==> config.mk <==
export PLATFORM = ihp-sg13g2
export DESIGN_NAME = bcd_down_timer_flat
export DESIGN_NICKNAME = d
export VERILOG_FILES = /design/src/rtl/bcd_down_timer_if.sv /design/src/rtl/bcd_down_timer.sv /design/src/flat_wrapper.sv
export SDC_FILE = /design/constraint.sdc
export NUM_CORES = 1
export LEC_CHECK = 0
export ABC_AREA = 0
export CORE_AREA = 20 20 83 86
export CTS_CLUSTER_SIZE = 6
export DETAILED_ROUTE_END_ITERATION = 16
export DIE_AREA = 0 0 103 106
export DONT_BUFFER_PORTS = 1
export SYNTH_ARGS = -nofsm -noshare
export SYNTH_HDL_FRONTEND = slang
export SYNTH_SLANG_ARGS = --single-unit
==> constraint.sdc <==
create_clock -name i_clk -period 1.6 [get_ports i_clk]
set_input_delay 0.24 -clock i_clk [delete_from_list [all_inputs] [get_ports i_clk]]
set_output_delay 0.24 -clock i_clk [all_outputs]
set_load 0.005 [all_outputs]
==> src/rtl/bcd_down_timer_if.sv <==
// Control and status bundle for bcd_down_timer: load/run/tick commands in,
// registered BCD count and status flags out.
interface bcd_down_timer_if #(
   parameter int DIGITS = 2
);
   localparam int W = 4 * DIGITS;

   logic         load;
   logic [W-1:0] ldval;
   logic         run;
   logic         tick;
   logic [W-1:0] cnt;
   logic         zero;
   logic         busy;
   logic         done;

   // Handshake: there is no valid/ready pair. Every input is sampled on each
   // rising clock edge. load and tick are single-cycle strobes and run is a level.
   // The timer always accepts them, subject to its priority rules.
   modport master (
      output load,
      output ldval,
      output run,
      output tick,
      input  cnt,
      input  zero,
      input  busy,
      input  done
   );

   modport slave (
      input  load,
      input  ldval,
      input  run,
      input  tick,
      output cnt,
      output zero,
      output busy,
      output done
   );
endinterface

==> src/rtl/bcd_down_timer.sv <==
// Cascadable multi-digit BCD down-counter: load, run/pause, one-cycle DONE on
// reaching zero by counting, then holds in EXPIRED until reloaded or reset.
module bcd_down_timer #(
   parameter int DIGITS = 2
) (
   input  logic              i_clk,
   input  logic              i_rst,
   bcd_down_timer_if.slave   bus,
   output logic [1:0]        o_state
);

   localparam int W = 4 * DIGITS;

   typedef enum logic [1:0] {
      IDLE    = 2'd0,
      COUNT   = 2'd1,
      EXPIRED = 2'd2
   } state_t;

   state_t       r_state;
   state_t       w_state_nxt;
   logic [W-1:0] r_cnt;
   logic [W-1:0] w_cnt_nxt;
   logic         r_done;
   logic         w_done_nxt;
   logic         r_busy;

   logic [W-1:0]      w_ldval_clamped;
   logic [W-1:0]      w_cnt_dec;
   logic [DIGITS-1:0] w_borrow;
   logic              w_zero;
   logic              w_is_one;

   // Per-digit clamping of the load value and the BCD borrow chain.
   // w_borrow[i] is the borrow that flows into digit i. Digit 0 always takes
   // the decrement. A borrow continues upward only past digits that read 0.
   // No borrow leaves the top digit, because COUNT never holds a zero count.
   assign w_borrow[0] = 1'b1;

   for (genvar i = 0; i < DIGITS; i++) begin : g_digit
      logic [3:0] w_ld_dig;
      logic [3:0] w_cur_dig;

      assign w_ld_dig  = bus.ldval[4*i +: 4];
      assign w_cur_dig = r_cnt[4*i +: 4];

      assign w_ldval_clamped[4*i +: 4] = (w_ld_dig > 4'd9) ? 4'd9 : w_ld_dig;

      assign w_cnt_dec[4*i +: 4] = !w_borrow[i]        ? w_cur_dig :
                                   (w_cur_dig == 4'd0) ? 4'd9      :
                                                         w_cur_dig - 4'd1;

      if (i < DIGITS - 1) begin : g_chain
         assign w_borrow[i+1] = w_borrow[i] && (w_cur_dig == 4'd0);
      end
   end

   assign w_zero   = (r_cnt == '0);
   assign w_is_one = (r_cnt == W'(1));

   // Next-state and next-count logic. LOAD overrides everything except reset.
   always_comb begin
      w_state_nxt = r_state;
      w_cnt_nxt   = r_cnt;
      w_done_nxt  = 1'b0;

      if (bus.load) begin
         w_cnt_nxt   = w_ldval_clamped;
         w_state_nxt = IDLE;
      end else begin
         unique case (r_state)
            IDLE: begin
               if (bus.run && !w_zero) begin
                  w_state_nxt = COUNT;
               end
            end
            COUNT: begin
               if (!bus.run) begin
                  w_state_nxt = IDLE;
               end else if (bus.tick) begin
                  w_cnt_nxt = w_cnt_dec;
                  if (w_is_one) begin
                     w_state_nxt = EXPIRED;
                     w_done_nxt  = 1'b1;
                  end
               end
            end
            EXPIRED: begin
               w_state_nxt = EXPIRED;
            end
            default: begin
               w_state_nxt = IDLE;
            end
         endcase
      end
   end

   always_ff @(posedge i_clk) begin
      if (i_rst) begin
         r_state <= IDLE;
         r_cnt   <= '0;
         r_done  <= 1'b0;
         r_busy  <= 1'b0;
      end else begin
         r_state <= w_state_nxt;
         r_cnt   <= w_cnt_nxt;
         r_done  <= w_done_nxt;
         r_busy  <= (w_state_nxt == COUNT);
      end
   end

   assign bus.cnt  = r_cnt;
   assign bus.zero = w_zero;
   assign bus.busy = r_busy;
   assign bus.done = r_done;
   assign o_state  = r_state;

endmodule

==> src/flat_wrapper.sv <==
// flat-port wrapper written by rule: the top's interface ports become plain ports
module bcd_down_timer_flat 
#(
   parameter int DIGITS = 2
)
  (i_clk, i_rst, o_state, bus_load, bus_ldval, bus_run, bus_tick, bus_cnt, bus_zero, bus_busy, bus_done);
  bcd_down_timer_if #(.DIGITS(DIGITS)) bus_i ();
  input  logic i_clk;
  input  logic i_rst;
  output logic [1:0] o_state;
  input wire logic [$bits(bus_i.load)-1:0] bus_load;
  input wire logic [$bits(bus_i.ldval)-1:0] bus_ldval;
  input wire logic [$bits(bus_i.run)-1:0] bus_run;
  input wire logic [$bits(bus_i.tick)-1:0] bus_tick;
  output wire logic [$bits(bus_i.cnt)-1:0] bus_cnt;
  output wire logic [$bits(bus_i.zero)-1:0] bus_zero;
  output wire logic [$bits(bus_i.busy)-1:0] bus_busy;
  output wire logic [$bits(bus_i.done)-1:0] bus_done;
  assign bus_i.load = bus_load;
  assign bus_i.ldval = bus_ldval;
  assign bus_i.run = bus_run;
  assign bus_i.tick = bus_tick;
  assign bus_cnt = bus_i.cnt;
  assign bus_zero = bus_i.zero;
  assign bus_busy = bus_i.busy;
  assign bus_done = bus_i.done;
  bcd_down_timer #(.DIGITS(DIGITS)) u_core (.i_clk(i_clk), .i_rst(i_rst), .bus(bus_i), .o_state(o_state));
endmodule
==> results of run 1 <==
## placed cells by master, fill, tap and decap left out
cell             Yosys  routed
sg13g2_nor3_1        2       2
sg13g2_nand2_1       3       3
sg13g2_nor3_2        2       2
sg13g2_a221oi_1      1       1
sg13g2_a21oi_1       7       7
sg13g2_and2_1        1       1
sg13g2_nand2b_2      1       1
sg13g2_or4_1         1       1
sg13g2_nor2b_1       2       2
sg13g2_o21ai_1       8       8
sg13g2_buf_2         0       3
sg13g2_or2_2         1       1
sg13g2_a22oi_1       3       3
sg13g2_mux2_1        1       1
sg13g2_or2_1         5       5
sg13g2_nor4_2        2       2
sg13g2_buf_1         1       3
sg13g2_nand2_2       1       1
sg13g2_inv_1         3       4
sg13g2_xnor2_1       3       3
sg13g2_nor4_1        4       4
sg13g2_tiehi         1      11
sg13g2_or3_1         3       3
sg13g2_nand2b_1      4       4
sg13g2_dfrbpq_1     11      11
sg13g2_nor2_1        9       9
sg13g2_nand3_1       2       2
## power by group
part,switching [mW],internal [mW]
sequential,0.0118,0.383
clock,0.0600,0.0394
combinational,0.0323,0.0235
## final cells by class
| type | instances | area [um2] | share of cell area [%] |
|---|---|---|---|
| Clock buffer | 3 | 27.2 | 1.98 |
| Sequential cell | 11 | 539 | 39.2 |
| Tie cell | 11 | 79.8 | 5.80 |
| Inverter | 3 | 16.3 | 1.19 |
| Clock inverter | 1 | 5.44 | 0.396 |
| Timing Repair Buffer | 3 | 21.8 | 1.58 |
| Multi-Input combinational cell | 66 | 686 | 49.9 |
## registers in the layout, indices dropped and copies added (netlist names)
name / flops
u_core.bus.cnt: 8
u_core.o_state: 2
u_core.bus.done: 1
## critical path, delay by kind of cell (launching register included)
| kind | cells | cell delay [ns] |
|---|---|---|
| flip-flops | 1 | 0.24 |
| AND/OR/NAND/NOR | 4 | 0.51 |
## path summary, 6_finish.rpt
| kind | from | to | slack (ns) | cells after the start |
|---|---|---|---|---|
| min | i_rst | u_core.bus.cnt[6] | 0.12 | 1 |
| max | u_core.bus.cnt[4] | bus_zero | 0.45 | 4 |
| min reg2reg | u_core.o_state[1] | u_core.o_state[1] | 0.36 | 2 |
| max reg2reg | u_core.o_state[1] | u_core.bus.cnt[2] | 0.53 | 5 |
## stage by stage
step / hold slack, ns / utilization (%) / area [um2] / total power, mW
6_report: 0.118 / 36.4 / 1380 / 0.550
2_1_floorplan: 0.293 / - / 1340 / 0.445
3_3_place_gp: 0.300 / 35.6 / 1340 / 0.457
4_1_cts: 0.108 / 36.4 / 1380 / 0.556
5_1_grt: 0.0950 / 36.4 / 1380 / 0.574
3_5_place_dp: 0.299 / 35.6 / 1340 / 0.458
## cell families after synthesis
logic type / Yosys count / synth area share [%]
flip-flops: 11 / 42.4
XOR/XNOR: 3 / 3.43
other: 1 / 0.571
multiplexers: 1 / 1.43
AO/OA/AOI/OAI: 19 / 14.4
buffers and inverters: 5 / 3.00
AND/OR/NAND/NOR: 43 / 34.7
## routing by layer
| layer | track usage, % | wire, um | share of wire (%) | vias up |
|---|---|---|---|---|
| Metal5 | 0 | 0 | 0 | - |
| Metal4 | 0.276 | 103 | 3.9 | 0 |
| Metal3 | 4.90 | 1090 | 41 | 13 |
| Metal2 | 10.1 | 1440 | 55 | 263 |
| Metal1 | - | - | - | 320 |
==> out/qor.tcl, run 1 <==
set qor(run_status) {finished clean}
set qor(mappedNetlistArea_um2) 1270
set qor(largest_net_degree_at_the_start_of_global_routing) 9
set qor(seq_area_frac_synth_pct) 42.4
set qor(viasPerCell) 6.08
set qor(cts.reportedPaths.clkPinSlew_ns) 0.07
set qor(gpl.final_weighted_congestion) 0.523
set qor(cts_htree_levels) 1
set qor(drt_drc_violations_left) 0
set qor(report.final.setup_viol) 0
set qor(antenna_found_initial) 0
set qor(globalRoute.totalOverflow) 0
set qor(track_usage_pct) 3.60
set qor(clock_skew_ns) 0.000961
set qor(dp.final_hpwl_mm) 2.15
set qor(grt_first_pass_wirelength_mm) 4.13
set qor(final_antenna_net_count) 0
set qor(fmax_mhz) 866
set qor(route.detailed.wl_per_inst_um) 26.8
set qor(cap_viol_max_count) 0
set qor(numClockSinks) 11
set qor(largest_cells_by_area_after_synthesis) {sg13g2_dfrbpq_1 (42%), sg13g2_o21ai_1 (5.7%), sg13g2_nor2_1 (5.1%), sg13g2_a21oi_1 (5.0%), sg13g2_or2_1 (3.6%)}
set qor(num_tap_cells) 0
set qor(category_of_the_worst_setup_path_launch_point) {flop}
set qor(dieArea_um2) 10900
set qor(syn2layout_area_growth_pct) 8.29
set qor(ctsRootBufferMaster) {sg13g2_buf_2}
set qor(synthMostInstantiatedCell) {sg13g2_dfrbpq_1}
set qor(synthDominantAreaCellType) {sg13g2_dfrbpq_1}
set qor(clkLatencyLatePin_ns) 0.17
set qor(setup_repair_after_global_routing_missed_its_margin) {false}
set qor(portBuffers) 0
set qor(cp_cell_sequence) {or3_1, nor3_2, nand2b_1, nor2_1}
set qor(drt_iter0_markers) 52
set qor(first_global_vias) 632
set qor(post-cts-setup-buffer-count) 0
set qor(vdd_ir_drop_max_v) 0.00163
set qor(postSynthRegisterBits) 11
set qor(dieWidth_um) 103
set qor(synthDistinctLibCells) 27
set qor(finalWorstSetupSlack_ns) 0.446
set qor(initial_core_util_pct) 33.7
set qor(slew_headroom_pct) 90.4
set qor(worst-setup-path-type) {flop to output pin}
set qor(yosysTopAreaCellShare_pct) 42.4
set qor(postSynthAreaPerCell_um2) 15.3
set qor(synthCells) 83
set qor(cts_hold_buf) 0
set qor(drv_fanout) 0
set qor(yosysWarningCount) 1
set qor(fin_crit_sh_pct) 72.2
set qor(design.core.area_um2) 3770
set qor(detailedRoute.firstPassIterationCount) 4
set qor(place_ws_ns) 0.553
set qor(crit_slowest_cell) {sg13g2_dfrbpq_1}
set qor(setup_tns_ns) 0
set qor(synth_ff_type) {sg13g2_dfrbpq_1}
set qor(max-clock-path-buffers) 2
set qor(final_cells) 98
set qor(routed-via-count) 596
set qor(floorplan.rows) 16
set qor(critical_path_required_ns) 1.36
set qor(num_io_pins) 26
set qor(totalWireLength_mm) 2.63
set qor(diodes) 0
set qor(critical_path_arrival_ns) 0.91
set qor(filler_cell_count) 264
set qor(max_stage_delay_ns) 0.24
set qor(worstMarginPinSlew_ns) 0.240
set qor(max_slew_vio_count) 0
set qor(final_hold_violating_endpoints) 0
set qor(post_cts_resized) 0
set qor(layout_min_cycle_time_ns) 1.15
set qor(synth_commonest_cells) {sg13g2_dfrbpq_1 (11), sg13g2_nor2_1 (9), sg13g2_o21ai_1 (8)}
set qor(power-per-cell-area_nw_per_um2) 400
set qor(worst_path_max_fanout) 5
set qor(dpl.cell_count) 94
set qor(die_height_um) 106
set qor(cts_buffer_count) 3
set qor(hold_class) {primary input to flop}
set qor(layout_cell_share_with_drive_strength_beyond_1_pct) 10.2
set qor(critPathCaptureType) {output pin}
set qor(total_leakage_power_nw) 150
set qor(tritoncts) {done}
set qor(final_net_count) 112
Power figures use the tool's default switching activity.
==> inputs of run 2 (changes only) <==
--- a/config.mk
+++ b/config.mk
@@ -5,7 +5,7 @@
 export SDC_FILE = /design/constraint.sdc
 export NUM_CORES = 1
 export LEC_CHECK = 0
-export ABC_AREA = 0
+export ABC_AREA = 1
 export CORE_AREA = 20 20 83 86
 export CTS_CLUSTER_SIZE = 6
 export DETAILED_ROUTE_END_ITERATION = 16
==> constraint.sdc (replaced) <==
create_clock -name i_clk -period 1.2 [get_ports i_clk]
set_input_delay 0.18 -clock i_clk [delete_from_list [all_inputs] [get_ports i_clk]]
set_output_delay 0.18 -clock i_clk [all_outputs]
set_load 0.005 [all_outputs]
==> out/qor.tcl, run 2 <==
set qor(tritoncts) {done}
set qor(run_status) {finished clean}
set qor(dr_wl_metal3_mm) 1.15
set qor(cts_htree_levels) 1
set qor(die_height_um) 106
set qor(design.core.area_um2) 3770
set qor(yosysWarningCount) 1
set qor(grt_first_pass_wirelength_mm) 3.78
set qor(gpl.final_weighted_congestion) 0.545
set qor(category_of_the_worst_setup_path_launch_point) {flop}
set qor(cts_buffer_count) 3
set qor(initial_core_util_pct) 33.5
set qor(detailedRoute.firstPassIterationCount) 4
set qor(place_ws_ns) 0.303
set qor(metal4WireLength_um) 28
set qor(fmax_mhz) 1020
set qor(report.final.setup_viol) 0
set qor(fin_crit_sh_pct) 82.0
set qor(launch_point_of_the_worst_hold_path) {i_rst}
set qor(post_synth_and_or_nand_nor_area_fraction_pct) 35.2
set qor(layout_min_cycle_time_ns) 0.984
set qor(post_synth_xor_area_fraction_pct) 3.45
set qor(layout_commonest_cell) {sg13g2_nor2_1}
set qor(final_antenna_net_count) 0
set qor(first_global_vias) 599
set qor(totalWireLength_mm) 2.37
set qor(clkLatencyLatePin_ns) 0.17
set qor(track_usage_pct) 3.25
set qor(r2r_setup_slack_ns) 0.28
set qor(slew_headroom_pct) 94.2
set qor(finalWorstSetupSlack_ns) 0.216
set qor(synthCells) 94
set qor(dieWidth_um) 103
set qor(postSynthRegisterBits) 11
set qor(clock_skew_ns) 0.0110
set qor(placement.cell_area_um2) 1340
set qor(synth_commonest_cells) {sg13g2_nor2_1 (16), sg13g2_dfrbpq_1 (11), sg13g2_inv_1 (10), sg13g2_o21ai_1 (10), sg13g2_nand2_1 (6)}
set qor(num_io_pins) 26
set qor(final_hold_violating_endpoints) 0
set qor(critPathCaptureType) {output pin}
set qor(filler_cell_count) 265
set qor(synthDistinctLibCells) 24
set qor(mostFrequentLayoutCells) {sg13g2_nor2_1 (16), sg13g2_inv_1 (11), sg13g2_dfrbpq_1 (11), sg13g2_tiehi (11), sg13g2_o21ai_1 (10)}
set qor(ctsRootBufferMaster) {sg13g2_buf_2}
set qor(r2r_end) {u_core.bus.cnt[6]}
set qor(worstMarginPinSlew_ns) 0.146
set qor(largest_cells_by_area_after_synthesis) {sg13g2_dfrbpq_1 (43%), sg13g2_nor2_1 (9.2%), sg13g2_o21ai_1 (7.2%), sg13g2_inv_1 (4.3%), sg13g2_nand2_2 (4.3%)}
set qor(postSynthAreaPerCell_um2) 13.4
set qor(setup_tns_ns) 0
set qor(drt_drc_violations_left) 0
set qor(synthMostInstantiatedCell) {sg13g2_nor2_1}
set qor(max_slew_vio_count) 0
set qor(reg2reg_from) {u_core.bus.cnt[0]}
set qor(min_path_cells) 3
set qor(syn2layout_area_growth_pct) 8.91
set qor(viasPerCell) 5.33
set qor(cap_viol_max_count) 0
set qor(vdd_ir_drop_max_v) 0.00371
set qor(synthesized_area_fraction_occupied_by_ao_oa_aoi_and_oai_cells_pct) 11.8
set qor(fin_worst_hold_slack_ns) 0.129
set qor(critical_path_required_ns) 1.02
set qor(fraction_of_synthesized_area_in_multiplexers_pct) 0
set qor(layout_cell_share_with_drive_strength_beyond_1_pct) 12.8
set qor(yosysTopAreaCellShare_pct) 42.7
set qor(synth_comb_area_leader) {simple AND/OR/NAND/NOR gates}
set qor(post_cts_resized) 0
set qor(max-clock-path-buffers) 2
set qor(floorplan.rows) 16
set qor(post_route_metal2_wirelength_mm) 1.20
set qor(num_tap_cells) 0
set qor(final_net_count) 123
set qor(worst_path_max_fanout) 4
set qor(post-cts-setup-buffer-count) 0
set qor(antenna_found_initial) 0
set qor(dp.final_hpwl_mm) 2.01
set qor(critical_path_arrival_ns) 0.80
set qor(dieArea_um2) 10900
set qor(hold-path-endpoint) {u_core.bus.cnt[3]}
set qor(total_leakage_power_nw) 150
set qor(drt_iter0_markers) 18
set qor(diodes) 0
set qor(power-per-cell-area_nw_per_um2) 575
set qor(worst-setup-path-type) {flop to output pin}
set qor(worst_r2r_path_depth) 6
set qor(largest_net_degree_at_the_start_of_global_routing) 8
set qor(synth_ff_type) {sg13g2_dfrbpq_1}
set qor(synthDominantAreaCellType) {sg13g2_dfrbpq_1}
set qor(final_cell_area_um2) 1380
set qor(route.detailed.wl_per_inst_um) 21.7
set qor(flip_flop_count_of_the_largest_register_all_copies_and_words_added) 8
set qor(numClockSinks) 11
set qor(setup_repair_after_global_routing_missed_its_margin) {false}
set qor(portBuffers) 0
set qor(globalRoute.totalOverflow) 0
set qor(cts.reportedPaths.clkPinSlew_ns) 0.07
set qor(routed-via-count) 581
set qor(seq_area_frac_synth_pct) 42.7
set qor(drv_fanout) 0
set qor(mappedNetlistArea_um2) 1260
set qor(hold_class) {primary input to flop}
set qor(cts_hold_buf) 0
[run 2: cell types whose count changed after synthesis, sizes merged, moves of 5 or more]
cell   previous run  this run
or2               6         0
nand2             4        11
inv               3        12
nor4              6         1
nor2              9        20
[run 2: layout make-up]
cell class	instances	area (um2)	share of cell area, %
Multi-Input combinational cell	69	637	46.3
Sequential cell	11	539	39.2
Tie cell	11	79.8	5.80
Inverter	12	72.6	5.28
Clock buffer	3	27.2	1.98
Timing Repair Buffer	2	14.5	1.06
Clock inverter	1	5.44	0.396
[run 2: worst max path at each step]
| stage | start | slack, ns | endpoint |
|---|---|---|---|
| floorplan | u_core.bus.cnt[0] | 0.41 | u_core.bus.cnt[5] |
| global placement | u_core.bus.cnt[4] | 0.30 | u_core.o_state[0] |
| detailed placement | u_core.o_state[0] | 0.30 | u_core.bus.cnt[5] |
| CTS | u_core.bus.cnt[5] | 0.20 | bus_zero |
| global route | u_core.bus.cnt[4] | 0.12 | bus_zero |
| finish | u_core.bus.cnt[5] | 0.22 | bus_zero |
[run 2: critical path: stages, from the launching register on]
cell and delay [ns]:
sg13g2_dfrbpq_1 0.25, sg13g2_nor2_2 0.10, sg13g2_nand3_1 0.14, sg13g2_nor2_1 0.15
[run 2: cells by family after synthesis]
| logic type | count (synthesis) |
|---|---|
| AOI/OAI and AO/OA | 16 |
| xor gates and xnor gates | 3 |
| buffers and inverters | 13 |
| DFF | 11 |
| other | 1 |
| and+or+nand+nor | 50 |
[run 2: metrics by stage]
stage          total power [mW]  instances  util [%]
2_1_floorplan             0.645        104         -
4_1_cts                   0.800        109      36.4
3_3_place_gp              0.671        105      35.6
6_report                  0.791        109      36.4
5_1_grt                   0.829        109      36.4
3_5_place_dp              0.672        105      35.6
[run 2: metal layers]
metal | global-route usage, % | part of all wire, %
Metal5 | 0 | 0
Metal4 | 0 | 1.2
Metal3 | 5.37 | 48
Metal2 | 8.00 | 50
[run 2: power breakdown]
| part | total [mW] | switching (mW) | internal (mW) |
|---|---|---|---|
| Combinational | 0.114 | 0.0680 | 0.0461 |
| Sequential | 0.547 | 0.0236 | 0.523 |
| Clock | 0.130 | 0.0773 | 0.0526 |
==> inputs of run 3 (changes only) <==
--- a/config.mk
+++ b/config.mk
@@ -5,7 +5,7 @@
 export SDC_FILE = /design/constraint.sdc
 export NUM_CORES = 1
 export LEC_CHECK = 0
-export ABC_AREA = 1
+export ABC_AREA = 0
 export CORE_AREA = 20 20 83 86
 export CTS_CLUSTER_SIZE = 6
 export DETAILED_ROUTE_END_ITERATION = 16
==> constraint.sdc (replaced) <==
create_clock -name i_clk -period 0.9 [get_ports i_clk]
set_input_delay 0.135 -clock i_clk [delete_from_list [all_inputs] [get_ports i_clk]]
set_output_delay 0.135 -clock i_clk [all_outputs]
set_load 0.005 [all_outputs]
==> out/qor.tcl, run 3 (synthesis gave the netlist of run 1 again) <==
set qor(slew_headroom_pct) 93.9
set qor(floorplan.rows) 16
set qor(critPathCaptureType) {flop}
set qor(route.detailed.wl_per_inst_um) 25.2
set qor(power.total_mw) 1.03
set qor(category_of_the_worst_setup_path_launch_point) {flop}
set qor(cts_htree_levels) 1
set qor(cts_buffer_count) 3
set qor(detailedRoute.firstPassIterationCount) 4
set qor(run_status) {finished, violations left}
set qor(dpl.cell_count) 109
set qor(worst-setup-path-type) {flop to flop}
set qor(fin_worst_hold_slack_ns) 0.0160
set qor(setup_repair_after_global_routing_missed_its_margin) {true}
set qor(worstMarginPinSlew_ns) 0.153
set qor(drv_fanout) 0
set qor(dr_wl_metal3_mm) 1.24
set qor(vdd_ir_drop_max_v) 0.00282
set qor(crit_family) {simple AND/OR/NAND/NOR gates}
set qor(mostFrequentLayoutCells) {sg13g2_buf_1 (23), sg13g2_tiehi (11), sg13g2_o21ai_1 (8), sg13g2_nor2_1 (8), sg13g2_dfrbpq_1 (8)}
set qor(clock_skew_ns) 0.00677
set qor(viasPerCell) 5.73
set qor(ctsRootBufferMaster) {sg13g2_buf_2}
set qor(hold_class) {primary input to flop}
set qor(cts.reportedPaths.clkPinSlew_ns) 0.07
set qor(initial_core_util_pct) 33.7
set qor(layout_min_cycle_time_ns) 0.952
set qor(gpl.final_weighted_congestion) 0.520
set qor(tritoncts) {done}
set qor(totalWireLength_mm) 3.13
set qor(grt_first_pass_wirelength_mm) 4.51
set qor(cap_viol_max_count) 0
set qor(layout_cell_share_with_drive_strength_beyond_1_pct) 19.4
set qor(max_stage_delay_ns) 0.24
set qor(clkLatencyLatePin_ns) 0.17
set qor(num_tap_cells) 0
set qor(share_of_the_core_filled_with_cells_pct) 43.8
set qor(globalRoute.totalOverflow) 0
set qor(max_slew_vio_count) 0
set qor(antenna_found_initial) 0
set qor(syn2layout_area_growth_pct) 30.0
set qor(final_net_count) 138
set qor(seq_area_um2) 544
set qor(design.core.area_um2) 3770
set qor(first_global_vias) 690
set qor(violations_in_the_final_reports) {negative setup slack}
set qor(drt_drc_violations_left) 0
set qor(critical_path_required_ns) 0.93
set qor(filler_cell_count) 250
set qor(worst_path_buf_inv) 0
set qor(final_antenna_net_count) 0
set qor(setup_tns_ns) -0.194
set qor(cp_cell_sequence) {or4_1, nor3_2, xnor2_1, a221oi_1}
set qor(multi_input_area_um2) 735
set qor(power-per-cell-area_nw_per_um2) 623
set qor(fin_crit_sh_pct) 106
set qor(dieArea_um2) 10900
set qor(dp.final_hpwl_mm) 2.38
set qor(drt_iter0_markers) 44
set qor(die_height_um) 106
set qor(final_cells) 124
set qor(num_io_pins) 26
set qor(post_route_metal2_wirelength_mm) 1.85
set qor(max-clock-path-buffers) 2
set qor(numClockSinks) 11
set qor(final_hold_violating_endpoints) 0
set qor(track_usage_pct) 3.88
set qor(worst_path_max_fanout) 4
set qor(largest_net_degree_at_the_start_of_global_routing) 9
set qor(crit_slowest_cell) {sg13g2_or4_1}
set qor(dieWidth_um) 103
set qor(metal4WireLength_um) 38
set qor(flip_flop_count_of_the_largest_register_all_copies_and_words_added) 8
set qor(diodes) 0
set qor(total_leakage_power_nw) 135
set qor(fmax_mhz) 1050
set qor(report.final.setup_viol) 7
set qor(portBuffers) 0
set qor(routed-via-count) 711
set qor(layout_commonest_cell) {sg13g2_buf_1}
set qor(critical_path_arrival_ns) 0.99
set qor(finalWorstSetupSlack_ns) -0.0515
-- run 3: cell count changes in the layout (fill, tap and decap cells not counted), moves of 4 or more --
| cell | change |
|---|---|
| sg13g2_nor4_2 | +5 |
| sg13g2_buf_1 | +21 |
| sg13g2_nor2_1 | -8 |
| sg13g2_or2_1 | +5 |
| sg13g2_buf_2 | +4 |
| sg13g2_nand2_2 | -4 |
| sg13g2_inv_1 | -7 |
-- run 3: power breakdown --
| part | switching [mW] | total [mW] | internal, mW |
|---|---|---|---|
| Clock | 0.104 | 0.175 | 0.0701 |
| Sequential | 0.0104 | 0.693 | 0.683 |
| Combinational | 0.0894 | 0.161 | 0.0720 |
-- run 3: worst reg2reg max path: stages (launching register included) --
cell and delay, ns:
sg13g2_dfrbpq_2 0.21, sg13g2_or4_1 0.24, sg13g2_nor3_2 0.12, sg13g2_xnor2_1 0.10, sg13g2_a221oi_1 0.15
-- run 3: final cells by class --
type / instances / area share (%)
Tie cell: 11 / 4.84
Sequential cell: 11 / 33.0
Timing Repair Buffer: 29 / 14.7
Clock buffer: 3 / 1.65
Clock inverter: 1 / 0.330
Multi-Input combinational cell: 66 / 44.5
Inverter: 3 / 0.989
-- run 3: worst paths after layout --
| check | startpoint | end | slack (ns) | cells after the start |
|---|---|---|---|---|
| worst min-delay path | i_rst | u_core.bus.cnt[5] | 0.02 | 1 |
| worst min register to register | u_core.bus.cnt[7] | u_core.bus.cnt[7] | 0.43 | 2 |
| worst max-delay path | u_core.bus.cnt[0] | u_core.bus.cnt[4] | -0.05 | 4 |
| worst max register to register | u_core.bus.cnt[0] | u_core.bus.cnt[4] | -0.05 | 4 |
-- run 3: stage by stage --
stage / setup slack (ns) / instance area (um2)
2_1_floorplan: 0.0105 / 1340
3_3_place_gp: 0.0315 / 1460
3_5_place_dp: -0.0586 / 1460
4_1_cts: -0.0658 / 1530
5_1_grt: -0.114 / 1650
6_report: -0.0515 / 1650
-- run 3: metal layers --
metal | vias up | part of all wire [%] | global-route usage (%)
Metal5 | - | 0 | 0
Metal4 | 0 | 1.2 | 0
Metal3 | 10 | 40 | 5.27
Metal2 | 327 | 59 | 11.2
Metal1 | 374 | - | -
-- run 3: repair_timing --
action / 4_1_cts / 5_1_grt
endpoints found under the setup margin: 5 / 10
hold buffers: 0 / 1
pin swaps: 3 / 6
setup buffers: 3 / 8
endpoints found under the hold margin: 0 / 2
gates resized for setup: 2 / 12
